===== src/rtl/riscv_lsu_pkg.sv =====
// Shared types and constants for the load/store unit: FSM state encoding,
// RV32I load/store funct3 codes and the request legality check.
package riscv_lsu_pkg;

    typedef enum logic [2:0] {
        ST_IDLE  = 3'd0,
        ST_RD    = 3'd1,
        ST_MERGE = 3'd2,
        ST_WR    = 3'd3,
        ST_RESP  = 3'd4
    } lsu_state_e;

    localparam logic [2:0] F3_B  = 3'b000;
    localparam logic [2:0] F3_H  = 3'b001;
    localparam logic [2:0] F3_W  = 3'b010;
    localparam logic [2:0] F3_BU = 3'b100;
    localparam logic [2:0] F3_HU = 3'b101;

    // A request is rejected when misaligned for its size, when funct3 is not
    // a load/store width, or when a store asks for an unsigned width.
    function automatic logic req_is_err(input logic       we,
                                        input logic [2:0] funct3,
                                        input logic [1:0] off);
        logic err;
        err = 1'b0;
        case (funct3)
            F3_B, F3_BU: err = 1'b0;
            F3_H, F3_HU: err = off[0];
            F3_W:        err = (off != 2'b00);
            default:     err = 1'b1;
        endcase
        if (we && funct3[2]) err = 1'b1;
        return err;
    endfunction

endpackage


===== src/rtl/riscv_lsu_if.sv =====
// Bundle of the execute-stage request/response handshake and the dmem port.
// master: the execute stage plus the data memory; slave: the load/store unit.
interface riscv_lsu_if #(
    parameter int AW = 7
);
    logic          req_valid;
    logic          req_ready;
    logic          req_we;
    logic [2:0]    req_funct3;
    logic [31:0]   req_addr;
    logic [31:0]   req_wdata;
    logic          resp_valid;
    logic          resp_err;
    logic [31:0]   resp_rdata;
    logic          mem_en;
    logic          mem_we;
    logic [AW-1:0] mem_addr;
    logic [31:0]   mem_wdata;
    logic [31:0]   mem_rdata;

    modport master (
        output req_valid, req_we, req_funct3, req_addr, req_wdata, mem_rdata,
        input  req_ready, resp_valid, resp_err, resp_rdata,
               mem_en, mem_we, mem_addr, mem_wdata
    );

    modport slave (
        input  req_valid, req_we, req_funct3, req_addr, req_wdata, mem_rdata,
        output req_ready, resp_valid, resp_err, resp_rdata,
               mem_en, mem_we, mem_addr, mem_wdata
    );
endinterface


===== src/rtl/riscv_lsu_align.sv =====
// Lane steering for a word-wide memory: extracts and extends load data, and
// builds the read-modify-write word for byte/halfword stores.
module riscv_lsu_align
    import riscv_lsu_pkg::*;
(
    input  logic [31:0] word_i,
    input  logic [1:0]  off_i,
    input  logic [2:0]  funct3_i,
    input  logic [31:0] wdata_i,
    output logic [31:0] load_o,
    output logic [31:0] merge_o
);
    logic [7:0]  byte_sel;
    logic [15:0] half_sel;

    // Pick the addressed lane, extend it for loads, and splice store data in.
    always_comb begin
        // NOTE: every output gets a default first so no path leaves it unassigned (no latch).
        byte_sel = word_i[7:0];
        half_sel = off_i[1] ? word_i[31:16] : word_i[15:0];
        load_o   = 32'h0;
        merge_o  = word_i;

        case (off_i)
            2'd0: byte_sel = word_i[7:0];
            2'd1: byte_sel = word_i[15:8];
            2'd2: byte_sel = word_i[23:16];
            2'd3: byte_sel = word_i[31:24];
        endcase

        case (funct3_i)
            F3_B:    load_o = {{24{byte_sel[7]}}, byte_sel};
            F3_H:    load_o = {{16{half_sel[15]}}, half_sel};
            F3_W:    load_o = word_i;
            F3_BU:   load_o = {24'h0, byte_sel};
            F3_HU:   load_o = {16'h0, half_sel};
            default: load_o = 32'h0;
        endcase

        case (funct3_i)
            F3_B: begin
                case (off_i)
                    2'd0: merge_o[7:0]   = wdata_i[7:0];
                    2'd1: merge_o[15:8]  = wdata_i[7:0];
                    2'd2: merge_o[23:16] = wdata_i[7:0];
                    2'd3: merge_o[31:24] = wdata_i[7:0];
                endcase
            end
            F3_H: begin
                if (off_i[1]) merge_o[31:16] = wdata_i[15:0];
                else          merge_o[15:0]  = wdata_i[15:0];
            end
            default: merge_o = wdata_i;
        endcase
    end
endmodule


===== src/rtl/riscv_lsu.sv =====
// RV32I load/store unit: one request at a time, sub-word stores done as a
// read-modify-write on a memory without byte enables.
module riscv_lsu
    import riscv_lsu_pkg::*;
#(
    parameter int AW = 7
) (
    input  logic      clk,
    input  logic      rst,
    riscv_lsu_if.slave bus
);
    lsu_state_e    state_q;
    logic          we_q;
    logic [2:0]    funct3_q;
    logic [1:0]    off_q;
    logic [31:0]   wdata_q;
    logic          req_ready_q;
    logic          resp_valid_q;
    logic          resp_err_q;
    logic          mem_en_q;
    logic          mem_we_q;
    logic [AW-1:0] mem_addr_q;
    logic [31:0]   load_data;
    logic [31:0]   merge_data;

    riscv_lsu_align u_align (
        .word_i   (bus.mem_rdata),
        .off_i    (off_q),
        .funct3_i (funct3_q),
        .wdata_i  (wdata_q),
        .load_o   (load_data),
        .merge_o  (merge_data)
    );

    // Control FSM with request latches and registered handshake/strobe outputs.
    always_ff @(posedge clk) begin
        // NOTE: sequential state uses non-blocking assignments so all registers update together.
        if (rst) begin
            state_q      <= ST_IDLE;
            we_q         <= 1'b0;
            funct3_q     <= 3'b000;
            off_q        <= 2'b00;
            wdata_q      <= 32'h0;
            req_ready_q  <= 1'b1;
            resp_valid_q <= 1'b0;
            resp_err_q   <= 1'b0;
            mem_en_q     <= 1'b0;
            mem_we_q     <= 1'b0;
            mem_addr_q   <= '0;
        end else begin
            case (state_q)
                ST_IDLE: begin
                    if (bus.req_valid) begin
                        we_q        <= bus.req_we;
                        funct3_q    <= bus.req_funct3;
                        off_q       <= bus.req_addr[1:0];
                        wdata_q     <= bus.req_wdata;
                        req_ready_q <= 1'b0;
                        if (req_is_err(bus.req_we, bus.req_funct3, bus.req_addr[1:0])) begin
                            state_q      <= ST_RESP;
                            resp_valid_q <= 1'b1;
                            resp_err_q   <= 1'b1;
                        end else begin
                            mem_en_q   <= 1'b1;
                            mem_addr_q <= bus.req_addr[AW+1:2];
                            // Full-word stores skip the read; everything else reads first.
                            if (bus.req_we && bus.req_funct3 == F3_W) begin
                                state_q  <= ST_WR;
                                mem_we_q <= 1'b1;
                            end else begin
                                state_q <= ST_RD;
                            end
                        end
                    end
                end
                ST_RD: begin
                    if (we_q) begin
                        state_q  <= ST_MERGE;
                        mem_we_q <= 1'b1;
                    end else begin
                        state_q      <= ST_RESP;
                        mem_en_q     <= 1'b0;
                        mem_addr_q   <= '0;
                        resp_valid_q <= 1'b1;
                    end
                end
                ST_MERGE, ST_WR: begin
                    state_q      <= ST_RESP;
                    mem_en_q     <= 1'b0;
                    mem_we_q     <= 1'b0;
                    mem_addr_q   <= '0;
                    resp_valid_q <= 1'b1;
                end
                ST_RESP: begin
                    state_q      <= ST_IDLE;
                    resp_valid_q <= 1'b0;
                    resp_err_q   <= 1'b0;
                    req_ready_q  <= 1'b1;
                end
                default: begin
                    state_q      <= ST_IDLE;
                    resp_valid_q <= 1'b0;
                    resp_err_q   <= 1'b0;
                    mem_en_q     <= 1'b0;
                    mem_we_q     <= 1'b0;
                    mem_addr_q   <= '0;
                    req_ready_q  <= 1'b1;
                end
            endcase
        end
    end

    // Data paths follow mem_rdata in the same cycle, so they stay combinational.
    always_comb begin
        bus.mem_wdata  = 32'h0;
        bus.resp_rdata = 32'h0;
        case (state_q)
            ST_MERGE: bus.mem_wdata = merge_data;
            ST_WR:    bus.mem_wdata = wdata_q;
            ST_RESP:  if (!we_q && !resp_err_q) bus.resp_rdata = load_data;
            default:  ;
        endcase
    end

    assign bus.req_ready  = req_ready_q;
    assign bus.resp_valid = resp_valid_q;
    assign bus.resp_err   = resp_err_q;
    assign bus.mem_en     = mem_en_q;
    assign bus.mem_we     = mem_we_q;
    assign bus.mem_addr   = mem_addr_q;
endmodule


===== src/flat_wrapper.sv =====
// flat-port wrapper written by rule: the top's interface ports become plain ports
module riscv_lsu_flat import riscv_lsu_pkg::*;
#(
    parameter int AW = 7
)
  (clk, rst, bus_req_valid, bus_req_we, bus_req_funct3, bus_req_addr, bus_req_wdata, bus_mem_rdata, bus_req_ready, bus_resp_valid, bus_resp_err, bus_resp_rdata, bus_mem_en, bus_mem_we, bus_mem_addr, bus_mem_wdata);
  riscv_lsu_if #(.AW(AW)) bus_i ();
  input  logic clk;
  input  logic rst;
  input wire logic [$bits(bus_i.req_valid)-1:0] bus_req_valid;
  input wire logic [$bits(bus_i.req_we)-1:0] bus_req_we;
  input wire logic [$bits(bus_i.req_funct3)-1:0] bus_req_funct3;
  input wire logic [$bits(bus_i.req_addr)-1:0] bus_req_addr;
  input wire logic [$bits(bus_i.req_wdata)-1:0] bus_req_wdata;
  input wire logic [$bits(bus_i.mem_rdata)-1:0] bus_mem_rdata;
  output wire logic [$bits(bus_i.req_ready)-1:0] bus_req_ready;
  output wire logic [$bits(bus_i.resp_valid)-1:0] bus_resp_valid;
  output wire logic [$bits(bus_i.resp_err)-1:0] bus_resp_err;
  output wire logic [$bits(bus_i.resp_rdata)-1:0] bus_resp_rdata;
  output wire logic [$bits(bus_i.mem_en)-1:0] bus_mem_en;
  output wire logic [$bits(bus_i.mem_we)-1:0] bus_mem_we;
  output wire logic [$bits(bus_i.mem_addr)-1:0] bus_mem_addr;
  output wire logic [$bits(bus_i.mem_wdata)-1:0] bus_mem_wdata;
  assign bus_i.req_valid = bus_req_valid;
  assign bus_i.req_we = bus_req_we;
  assign bus_i.req_funct3 = bus_req_funct3;
  assign bus_i.req_addr = bus_req_addr;
  assign bus_i.req_wdata = bus_req_wdata;
  assign bus_i.mem_rdata = bus_mem_rdata;
  assign bus_req_ready = bus_i.req_ready;
  assign bus_resp_valid = bus_i.resp_valid;
  assign bus_resp_err = bus_i.resp_err;
  assign bus_resp_rdata = bus_i.resp_rdata;
  assign bus_mem_en = bus_i.mem_en;
  assign bus_mem_we = bus_i.mem_we;
  assign bus_mem_addr = bus_i.mem_addr;
  assign bus_mem_wdata = bus_i.mem_wdata;
  riscv_lsu #(.AW(AW)) u_core (.clk(clk), .rst(rst), .bus(bus_i));
endmodule

===== config.mk =====
export PLATFORM = asap7
export DESIGN_NAME = riscv_lsu_flat
export DESIGN_NICKNAME = d
export VERILOG_FILES = /design/src/rtl/riscv_lsu_pkg.sv /design/src/rtl/riscv_lsu_if.sv /design/src/rtl/riscv_lsu_align.sv /design/src/rtl/riscv_lsu.sv /design/src/flat_wrapper.sv
export SDC_FILE = /design/constraint.sdc
export NUM_CORES = 1
export LEC_CHECK = 0
export ABC_CLOCK_PERIOD_IN_PS = 295
export BUFFER_PORTS_ARGS = -buffer_cell BUFx3_ASAP7_75t_R
export CORE_ASPECT_RATIO = 0.75
export CORE_MARGIN = 1.2
export CORE_UTILIZATION = 37
export CORNER = BC
export DETAILED_ROUTE_END_ITERATION = 8
export GPL_TIMING_DRIVEN = 0
export SLEW_MARGIN = 0
export SYNTH_ARGS = -nofsm -noshare
export SYNTH_HDL_FRONTEND = slang
export SYNTH_SLANG_ARGS = --single-unit

===== constraint.sdc =====
# times in ps, capacitances in fF
create_clock -name clk -period 295 [get_ports clk]
set_clock_uncertainty 15 [all_clocks]
set_input_delay 59 -clock clk [delete_from_list [all_inputs] [get_ports clk]]
set_output_delay 59 -clock clk [all_outputs]
set_load 1 [all_outputs]

==> impl_metrics.yaml, run 1 <==
power_and_ir_drop:
  p_seq_share_pct: 32.2
  power.clock.fraction_pct: 18.0
  p_int_mw: 0.687
  power_frac_comb_pct: 49.9
  power.leakage_nw: 58.3
  netSwitchingPower_mw: 0.363
  ir_worst_vdd_v: 0.00540
  switching_share_pct: 34.6
  power_density_nw_per_um2: 12900
worst_setup_path:
  rrSetupSlack_ps: 70
  r2r_cells: 7
  worstSetupStartpointType: "register"
  critPathArrivalTime_ps: 237
  crit_type: "register to output port"
  r2r_start: "u_core.state_q[1]"
  cp_max_fo: 5
  worstPathRequired_ps: 221
  reg2reg_to: "u_core.funct3_q[2]"
  endpoint_kind: "output port"
detailed_routing:
  vias: 6274
  routedWlPerCell_um: 2.65
  route.detailed.drc: 0
  ant_nets: 0
  viasPerCell: 7.86
  wl_um: 2120
  drt_pass1_iterations: 4
  drt_iter0_drc: 174
floorplanning:
  core_area_sq_um: 157
  start_util_pct: 37.9
  die_area_sq_um: 228
  ios: 179
  die-height_um: 13.4
  row_count: 40
  die_w_um: 17.1
global_route:
  grt_max_degree: 18
  overflow: 0
  grt_pass1_vias: 5668
  track_usage_pct: 10.9
  grt_pass1_wl_um: 3110
cts:
  cts-root-buf: "BUFx4"
  cts_tree: "done"
  cts_htree_levels: 2
  insertion_delay_ps: 48
  cts_buffers: 5
  cts_num_sinks: 53
  clockBufferDepth: 2
  cts.clk_slew.worst_paths_ps: 24
worst_hold_path:
  hold_depth: 2
  holdCritPathClass: "primary input to register"
  hold_end: "u_core.bus.mem_addr[3]"
  hp-start: "bus_req_addr[5]"
timing:
  setup_ws_ps: -16.3
  slew_headroom_pct: 87.6
  setup_viol: 63
  worstMarginPinSlew_ps: 39.7
  fin_crit_sh_pct: 106
  hold_ws_ps: 7.98
  finalHoldViolCount: 0
  finalCriticalPeriod_ps: 311
  max_freq_ghz: 3.21
  rsz0062_at_grt: "yes"
  setup_tns_ps: -545
  finalMaxSlewViolations: 0
outcome:
  violations: "negative setup slack"
  status: "finished with violations"
synth:
  avgSynthCellArea_sq_um: 0.113
  ys_seq_area_share_pct: 25.9
  post_synth_num_cell_types: 28
  syn_area_sq_um: 59.6
  syn_inst: 530
  yosys_warnings: 1
  ys_seq_elements: 53
  synth_nets: 633
cells_and_area:
  multi_input_area_sq_um: 38.9
  drive_gt1_share_pct: 54.5
  area_growth_pct: 36.5
  n_fill_cell: 873
  antennaDiodeCount: 0
  seqCellArea_sq_um: 15.5
  final_net_count: 820
placement:
  port_buffers: 153
  hpwl_um: 1690
  place_congestion: 0.627
run:
  cap_violations: 0
sequential cells by signal (all words and copies together) (netlist names), 2 cells and up:
register	cells
u_core.bus.mem_addr	7
u_core.off_q	2
u_core.funct3_q	3
u_core.state_q	3
u_core.wdata_q	32
routing by layer:
metal | vias up | global-route usage [%] | wire length, um | share of wire [%]
M5 | 0 | 3.47 | 108 | 5.1
M6 | 0 | 0 | 0 | 0
M3 | 618 | 19.3 | 888 | 42
M7 | - | 0 | 0 | 0
M2 | 3235 | 25.9 | 793 | 37
M1 | 2304 | - | - | -
M4 | 117 | 4.90 | 327 | 15
worst max-delay path, cell delays in order (launching register included):
cell and delay [ps]:
DFFHQNx2 52, BUFx6f 18, NAND2x1 8, OA211x2 22, AOI211x1 11, AO21x2 29, BUFx6f 17, OA21x2 17
BUFx3 12
synth_stat cells:
| cell | count | area share [%] |
|---|---|---|
| BUFx2 | 36 | 4.4 |
| OA211x2 | 53 | 10 |
| OR3x1 | 3 | 0.44 |
| OR4x1 | 2 | 0.34 |
| OA21x2 | 42 | 7.2 |
| INVx2 | 1 | 0.098 |
| AO21x2 | 1 | 0.17 |
| NOR3x1 | 2 | 0.54 |
| DFFHQNx1 | 53 | 26 |
| AND3x4 | 1 | 0.34 |
| AND2x2 | 39 | 5.7 |
| INVx1 | 50 | 3.7 |
| AO221x1 | 2 | 0.49 |
| AND4x1 | 2 | 0.34 |
| OR2x2 | 1 | 0.15 |
| AND3x2 | 1 | 0.17 |
| AND5x1 | 1 | 0.20 |
| AO22x1 | 24 | 5.3 |
| BUFx3 | 8 | 1.2 |
| AND3x1 | 17 | 2.5 |
| BUFx6f | 2 | 0.49 |
| AO21x1 | 76 | 11 |
| AOI21x1 | 3 | 0.59 |
| AOI211x1 | 1 | 0.29 |
| AO32x1 | 40 | 7.8 |
| NAND2x1 | 43 | 6.3 |
| BUFx4f | 1 | 0.20 |
| NOR2x1 | 25 | 3.7 |
power by group through the flow:
stage	Clock (mW)	Combinational (mW)	Sequential, mW
after floorplan	0	0.334	0.345
after global placement	0	0.451	0.348
after detailed placement	0	0.453	0.348
after CTS	0.190	0.513	0.337
after global routing	0.197	0.541	0.339
final	0.188	0.523	0.338
what timing repair did:
item	4_1_cts	5_1_grt
hold endpoints to repair	0	0
gates resized for setup	74	6
pin swaps	19	5
hold buffers	0	0
setup buffers	21	3
endpoints found under the setup margin	64	64
cloned	5	1
layout by cell type, fill, tap and decap left out, drive strengths merged:
master / count
AND4: 2
AO32: 40
NOR3: 2
INV: 53
OR2: 1
AO221: 2
OR3: 3
OA21: 42
DFFHQN: 53
OR4: 2
NOR2: 25
AND5: 1
AND2: 39
AOI211: 1
BUF: 233
AOI21: 3
OA211: 53
AND3: 19
AO21: 77
NAND2: 43
AO22: 24
per-stage QoR:
step           setup slack, ps  power [mW]  cells  cell area (sq um)  util, %
2_1_floorplan             37.4       0.679    530               59.6        -
3_3_place_gp             -3.23       0.800    763               75.3     47.9
3_5_place_dp             -2.96       0.801    763               75.3     47.9
4_1_cts                  -13.2        1.04    796               81.0     51.4
5_1_grt                  -21.7        1.08    798               81.4     51.7
6_report                 -16.3        1.05    798               81.4     51.7
layout make-up:
class	instances	area share, %
multi-input combinational	379	47.8
inverter	51	2.83
clock buffer	6	1.16
buffer	45	5.73
timing repair buffer	182	20.3
clock inverter	2	0.215
sequential	53	19.0
tap	80	2.87
logic make-up after synthesis:
group / after synthesis / synth area share (%)
AOI/OAI and AO/OA: 242 / 43.3
and+or+nand+nor: 137 / 20.7
buffers and inverters: 98 / 10.0
DFF: 53 / 25.9
worst max path at each step:
stage,start,endpoint,slack (ps),cells past startpoint
3_5_place_dp,bus_mem_rdata[15],bus_resp_rdata[25],-3,8
6_report,u_core.off_q[1],bus_resp_rdata[25],-16,8
4_1_cts,u_core.off_q[1],bus_resp_rdata[25],-13,8
2_1_floorplan,bus_mem_rdata[15],bus_resp_rdata[20],37,6
3_3_place_gp,bus_mem_rdata[15],bus_resp_rdata[28],-3,8
5_1_grt,u_core.off_q[1],bus_resp_rdata[25],-22,8
(Power assumes the default switching activity.)
==> run 2: changes to the inputs <==
--- a/config.mk
+++ b/config.mk
@@ -5,8 +5,9 @@
 export SDC_FILE = /design/constraint.sdc
 export NUM_CORES = 1
 export LEC_CHECK = 0
-export ABC_CLOCK_PERIOD_IN_PS = 295
+export ABC_CLOCK_PERIOD_IN_PS = 291
 export BUFFER_PORTS_ARGS = -buffer_cell BUFx3_ASAP7_75t_R
+export CAP_MARGIN = 0
 export CORE_ASPECT_RATIO = 0.75
 export CORE_MARGIN = 1.2
 export CORE_UTILIZATION = 37
==> constraint.sdc (replaced) <==
# times in ps, capacitances in fF
create_clock -name clk -period 291 [get_ports clk]
set_clock_uncertainty 15 [all_clocks]
set_input_delay 58.2 -clock clk [delete_from_list [all_inputs] [get_ports clk]]
set_output_delay 58.2 -clock clk [all_outputs]
set_load 0.5 [all_outputs]
==> run 2 against run 1 <==
Compared with the run above:
- global-route usage about the same
- the flow still finishes with violations (negative setup slack)
- cell count down 0.25%
- clock-buffer cell count unchanged
- critical path depth unchanged
- core utilization up 0.065 points
- setup slack worse by 0.67 ps
- largest cell class unchanged
- largest power group unchanged
- clock power about the same
- critical endpoint unchanged
==> impl_metrics.yaml, run 2 (synthesized netlist as in run 1, its figures left out) <==
cts:
  cts_buffers: 5
  cts-root-buf: "BUFx4"
  cts.clk_slew.worst_paths_ps: 23
  cts_num_sinks: 53
  insertion_delay_ps: 47
  cts_htree_levels: 2
  clockBufferDepth: 2
  ctsHoldBuffers: 0
  cts_tree: "done"
cells_and_area:
  final_net_count: 818
  area_growth_pct: 36.7
  regMostFlops: "u_core.wdata_q"
  utilization_pct: 51.8
  layout_common_cells: "173 x BUFx3, 75 x AO21x1, 53 x OA211x2, 50 x DFFHQNx1, 47 x INVx1"
  layoutNonFillerInstCount: 796
  finish.instance_area_sq_um: 81.5
  drive_gt1_share_pct: 54.5
  largest_reg_flops: 32
  layout_commonest_cell: "BUFx3"
  antennaDiodeCount: 0
worst_setup_path:
  r2r_cells: 7
  crit_path_end: "bus_resp_rdata[25]"
  r2r_start: "u_core.state_q[1]"
  reg2reg_to: "u_core.funct3_q[2]"
  worstSetupStartpointType: "register"
  endpoint_kind: "output port"
  worstPathRequired_ps: 218
  critPathArrivalTime_ps: 235
  startpoint: "u_core.off_q[1]"
  rrSetupSlack_ps: 69
  crit_type: "register to output port"
  cp_max_fo: 5
floorplanning:
  die-height_um: 13.4
  start_util_pct: 37.9
  die_area_sq_um: 228
  row_count: 40
  core_area_sq_um: 157
  ios: 179
  die_w_um: 17.1
global_route:
  grt_pass1_wl_um: 3110
  track_usage_pct: 10.9
  grt_pass1_vias: 5688
  overflow: 0
  grt_max_degree: 18
placement:
  post-place-ws_ps: -4.76
  place_congestion: 0.627
  port_buffers: 153
  placedCellCount: 763
  placed_area_sq_um: 75.3
  hpwl_um: 1690
timing:
  finalCriticalPeriod_ps: 308
  setup_ws_ps: -17.0
  finalMaxSlewViolations: 0
  worstMarginPinSlew_ps: 40.1
  hold_ws_ps: 7.37
  setup_viol: 63
  setup_tns_ps: -629
  slew_headroom_pct: 87.5
  max_freq_ghz: 3.25
  rsz0062_at_grt: "yes"
  fin_crit_sh_pct: 106
  finalHoldViolCount: 0
power_and_ir_drop:
  power_frac_comb_pct: 49.7
  netSwitchingPower_mw: 0.363
  power.total_mw: 1.06
  ir_worst_vdd_v: 0.00546
  p_int_mw: 0.696
  switching_share_pct: 34.3
  power.leakage_nw: 58.4
  power.clock.fraction_pct: 18.0
  power_density_nw_per_um2: 13000
  p_seq_share_pct: 32.3
detailed_routing:
  routedWlPerCell_um: 2.65
  route.detailed.drc: 0
  drt_iter0_drc: 147
  wl_um: 2110
  ant_nets: 0
  viasPerCell: 7.87
  vias: 6266
  drt_pass1_iterations: 4
outcome:
  status: "finished with violations"
  violations: "negative setup slack"
worst_hold_path:
  holdCritPathClass: "primary input to register"
  hold_depth: 2
run:
  cap_violations: 0
run 2: repair_timing:
item	4_1_cts	5_1_grt
endpoints found under the setup margin	64	64
pin swaps	21	9
gates cloned	5	1
resized for setup	76	9
setup buffers	19	3
run 2: worst min path at each step:
stage	from	endpoint	slack, ps
CTS	bus_req_addr[6]	u_core.bus.mem_addr[4]	6
global placement	u_core.bus.mem_addr[6]	u_core.bus.mem_addr[6]	29
finish	bus_req_addr[5]	u_core.bus.mem_addr[3]	7
floorplan	u_core.bus.mem_addr[0]	u_core.bus.mem_addr[0]	27
global route	bus_req_addr[6]	u_core.bus.mem_addr[4]	5
detailed placement	u_core.bus.mem_addr[4]	u_core.bus.mem_addr[4]	29
run 2: area by class of cell:
class | count | area (sq um)
clock buffers | 6 | 0.948
clock inverters | 2 | 0.175
plain buffers | 45 | 4.80
multi-input cells | 379 | 39.0
fillers | 869 | 76.0
repair buffers | 180 | 16.5
well taps | 80 | 2.33
flip-flops and latches | 53 | 15.5
inverters | 51 | 2.33
run 2: layer usage:
| layer | track usage, % | routed length [um] | vias up | share of wire, % |
|---|---|---|---|---|
| M5 | 3.67 | 112 | 3 | 5.3 |
| M3 | 19.2 | 880 | 580 | 42 |
| M1 | - | - | 2300 | - |
| M4 | 5.13 | 321 | 116 | 15 |
| M7 | 0 | 0 | - | 0 |
| M2 | 25.7 | 795 | 3267 | 38 |
| M6 | 0 | 2 | 0 | 0.095 |
run 2: worst max-delay path: stages, from the launching register on:
cell,delay (ps)
DFFHQNx2,52
BUFx6f,18
AND2x4,13
AOI21x1,9
AOI211x1,17
AO21x2,30
BUFx6f,17
OA21x2,17
BUFx3,12
run 2: power by group through the flow:
stage / registers [mW] / clock network (mW) / logic [mW]
after floorplan: 0.350 / 0 / 0.335
after global placement: 0.353 / 0 / 0.453
after detailed placement: 0.353 / 0 / 0.455
after CTS: 0.342 / 0.193 / 0.514
after global routing: 0.344 / 0.200 / 0.546
final: 0.342 / 0.191 / 0.527
==> run 3: changes to the inputs <==
--- a/config.mk
+++ b/config.mk
@@ -14,6 +14,8 @@
 export CORNER = BC
 export DETAILED_ROUTE_END_ITERATION = 8
 export GPL_TIMING_DRIVEN = 0
+export REMOVE_ABC_BUFFERS = 1
+export SETUP_SLACK_MARGIN = 20.0
 export SLEW_MARGIN = 0
 export SYNTH_ARGS = -nofsm -noshare
 export SYNTH_HDL_FRONTEND = slang
==> run 3 against run 2 <==
Compared with the run above:
- the flow still finishes with violations (negative setup slack)
- largest cell class unchanged
- global-route usage fell by 0.27 points
- first-iteration DRC count up 28%
- combinational power is 2% lower
==> impl_metrics.yaml, run 3 (synthesized netlist as in run 1, its figures left out) <==
detailed_routing:
  vias: 6239
  wl_m3_um: 916
  wl_um: 2130
  routedWlPerCell_um: 2.74
  ant_nets: 0
  wirelength_m2_um: 789
  drt_iter0_drc: 188
  viasPerCell: 8.05
  drt_pass1_iterations: 4
  route.detailed.drc: 0
  wl_m4_um: 314
timing:
  finalCriticalPeriod_ps: 310
  fin_crit_sh_pct: 106
  setup_tns_ps: -750
  setup_ws_ps: -18.9
  finalMaxSlewViolations: 0
  slew_headroom_pct: 41.8
  finalHoldViolCount: 0
  max_freq_ghz: 3.23
  setup_viol: 61
  worstMarginPinSlew_ps: 186
  rsz0062_at_grt: "yes"
outcome:
  violations: "negative setup slack"
  status: "finished with violations"
placement:
  place_congestion: 0.552
  port_buffers: 155
  hpwl_um: 1400
  placed_area_sq_um: 72.3
  post-place-ws_ps: -191
worst_setup_path:
  worstPathRequired_ps: 218
  cpPeakStageDelay_ps: 58
  endpoint_kind: "output port"
  cp_common_cell: "BUFx3"
  crit_chain: "BUFx3 -> BUFx6f -> AND2x2 -> AO21x1 -> OA211x2 -> OA21x2 -> BUFx3"
  critPathBufInv: 3
  crit_type: "register to output port"
  cp_max_fo: 20
  worstSetupStartpointType: "register"
  cp_top_family: "flip-flops"
  critPathArrivalTime_ps: 237
  crit_slowest_cell: "DFFHQNx3"
cts:
  ctsHoldBuffers: 0
  insertion_delay_ps: 45
  cts.clk_slew.worst_paths_ps: 23
  cts_tree: "done"
  cts_buffers: 5
  cts_htree_levels: 2
  cts-root-buf: "BUFx4"
  cts_num_sinks: 53
  clockBufferDepth: 2
cells_and_area:
  area_growth_pct: 34.7
  finish.instance_area_sq_um: 80.3
  layout_commonest_cell: "BUFx3"
  final_net_count: 797
  antennaDiodeCount: 0
  n_fill_cell: 855
  layout_common_cells: "175 x BUFx3, 75 x AO21x1, 53 x OA211x2, 50 x INVx1, 45 x DFFHQNx1"
  largest_reg_flops: 32
  drive_gt1_share_pct: 55.4
  regMostFlops: "u_core.wdata_q"
power_and_ir_drop:
  p_seq_share_pct: 33.5
  ir_worst_vdd_v: 0.00384
  power_frac_comb_pct: 49.9
  power.leakage_nw: 57.5
  power_density_nw_per_um2: 12900
  p_int_mw: 0.670
  power.clock.fraction_pct: 16.6
  netSwitchingPower_mw: 0.368
  switching_share_pct: 35.4
floorplanning:
  start_util_pct: 37.9
  die_w_um: 17.1
  ios: 179
  row_count: 40
  die_area_sq_um: 228
  die-height_um: 13.4
  core_area_sq_um: 157
run:
  cap_violations: 0
global_route:
  grt_max_degree: 43
  grt_pass1_wl_um: 3040
  overflow: 0
  grt_pass1_vias: 5597
  track_usage_pct: 10.6
worst_hold_path:
  holdCritPathClass: "primary input to register"
==> run 3: cell types whose count changed in the layout (fill, tap and decap cells not counted), sizes merged <==
cell	previous run	this run
BUF	231	200
AND5	1	2
OR3	3	4
INV	53	58
NAND2	43	44
AO21	77	79
==> run 3: final timing paths <==
path	from	endpoint	slack, ps	cells past startpoint
worst max-delay path	u_core.off_q[1]	bus_resp_rdata[2]	-19	7
worst min-delay path	bus_req_addr[7]	u_core.bus.mem_addr[5]	8	2
worst min register to register	u_core.bus.mem_addr[6]	u_core.bus.mem_addr[6]	30	2
worst max register to register	u_core.state_q[2]	u_core.funct3_q[2]	27	6
==> run 3: layout make-up <==
class	instances	area [sq um]	area share [%]
Multi-Input combinational cell	384	40.3	50.1
Tap cell	80	2.33	2.90
Inverter	51	2.33	2.90
Clock inverter	1	0.102	0.127
Timing Repair inverter	6	0.598	0.744
Clock buffer	7	0.860	1.07
Sequential cell	53	15.6	19.4
Timing Repair Buffer	193	18.2	22.7
==> run 3: worst register-to-register path, stage delays in order, from the launching register on <==
cell,delay (ps)
DFFHQNx2,49
BUFx6f,18
AND3x1,64
NAND2x2,49
BUFx3,31
NAND2x1,12
OA211x2,26
==> run 3: per-stage QoR <==
stage | total power [mW] | util [%] | hold WS, ps | instances
after CTS | 1.02 | 50.2 | 7.85 | 766
final | 1.04 | 51.0 | 8.47 | 775
after floorplan | 0.659 | - | 27.4 | 483
after detailed placement | 0.788 | 45.9 | 28.7 | 720
after global routing | 1.06 | 51.0 | 7.14 | 775
after global placement | 0.784 | 45.6 | 28.5 | 718
==> run 3: metal layers <==
| layer | vias to the layer above | GRT usage (%) | share of wire (%) |
|---|---|---|---|
| M7 | - | 0 | 0 |
| M6 | 0 | 0 | 0 |
| M5 | 2 | 3.38 | 4.9 |
| M4 | 106 | 4.85 | 15 |
| M3 | 580 | 19.4 | 43 |
| M2 | 3282 | 24.6 | 37 |
| M1 | 2269 | - | - |
==> run 3: repair_timing <==
item	4_1_cts	5_1_grt
setup buffers	32	4
gates resized for setup	53	19
endpoints found under the hold margin	0	0
setup endpoints to repair	111	64
gates cloned	6	5
pin swaps	29	19
==> run 3: power by group through the flow <==
stage	registers, mW	logic (mW)	clock network, mW
after global routing	0.349	0.536	0.180
after CTS	0.347	0.496	0.173
after floorplan	0.365	0.294	0
after detailed placement	0.371	0.417	0
final	0.347	0.518	0.173
after global placement	0.371	0.413	0
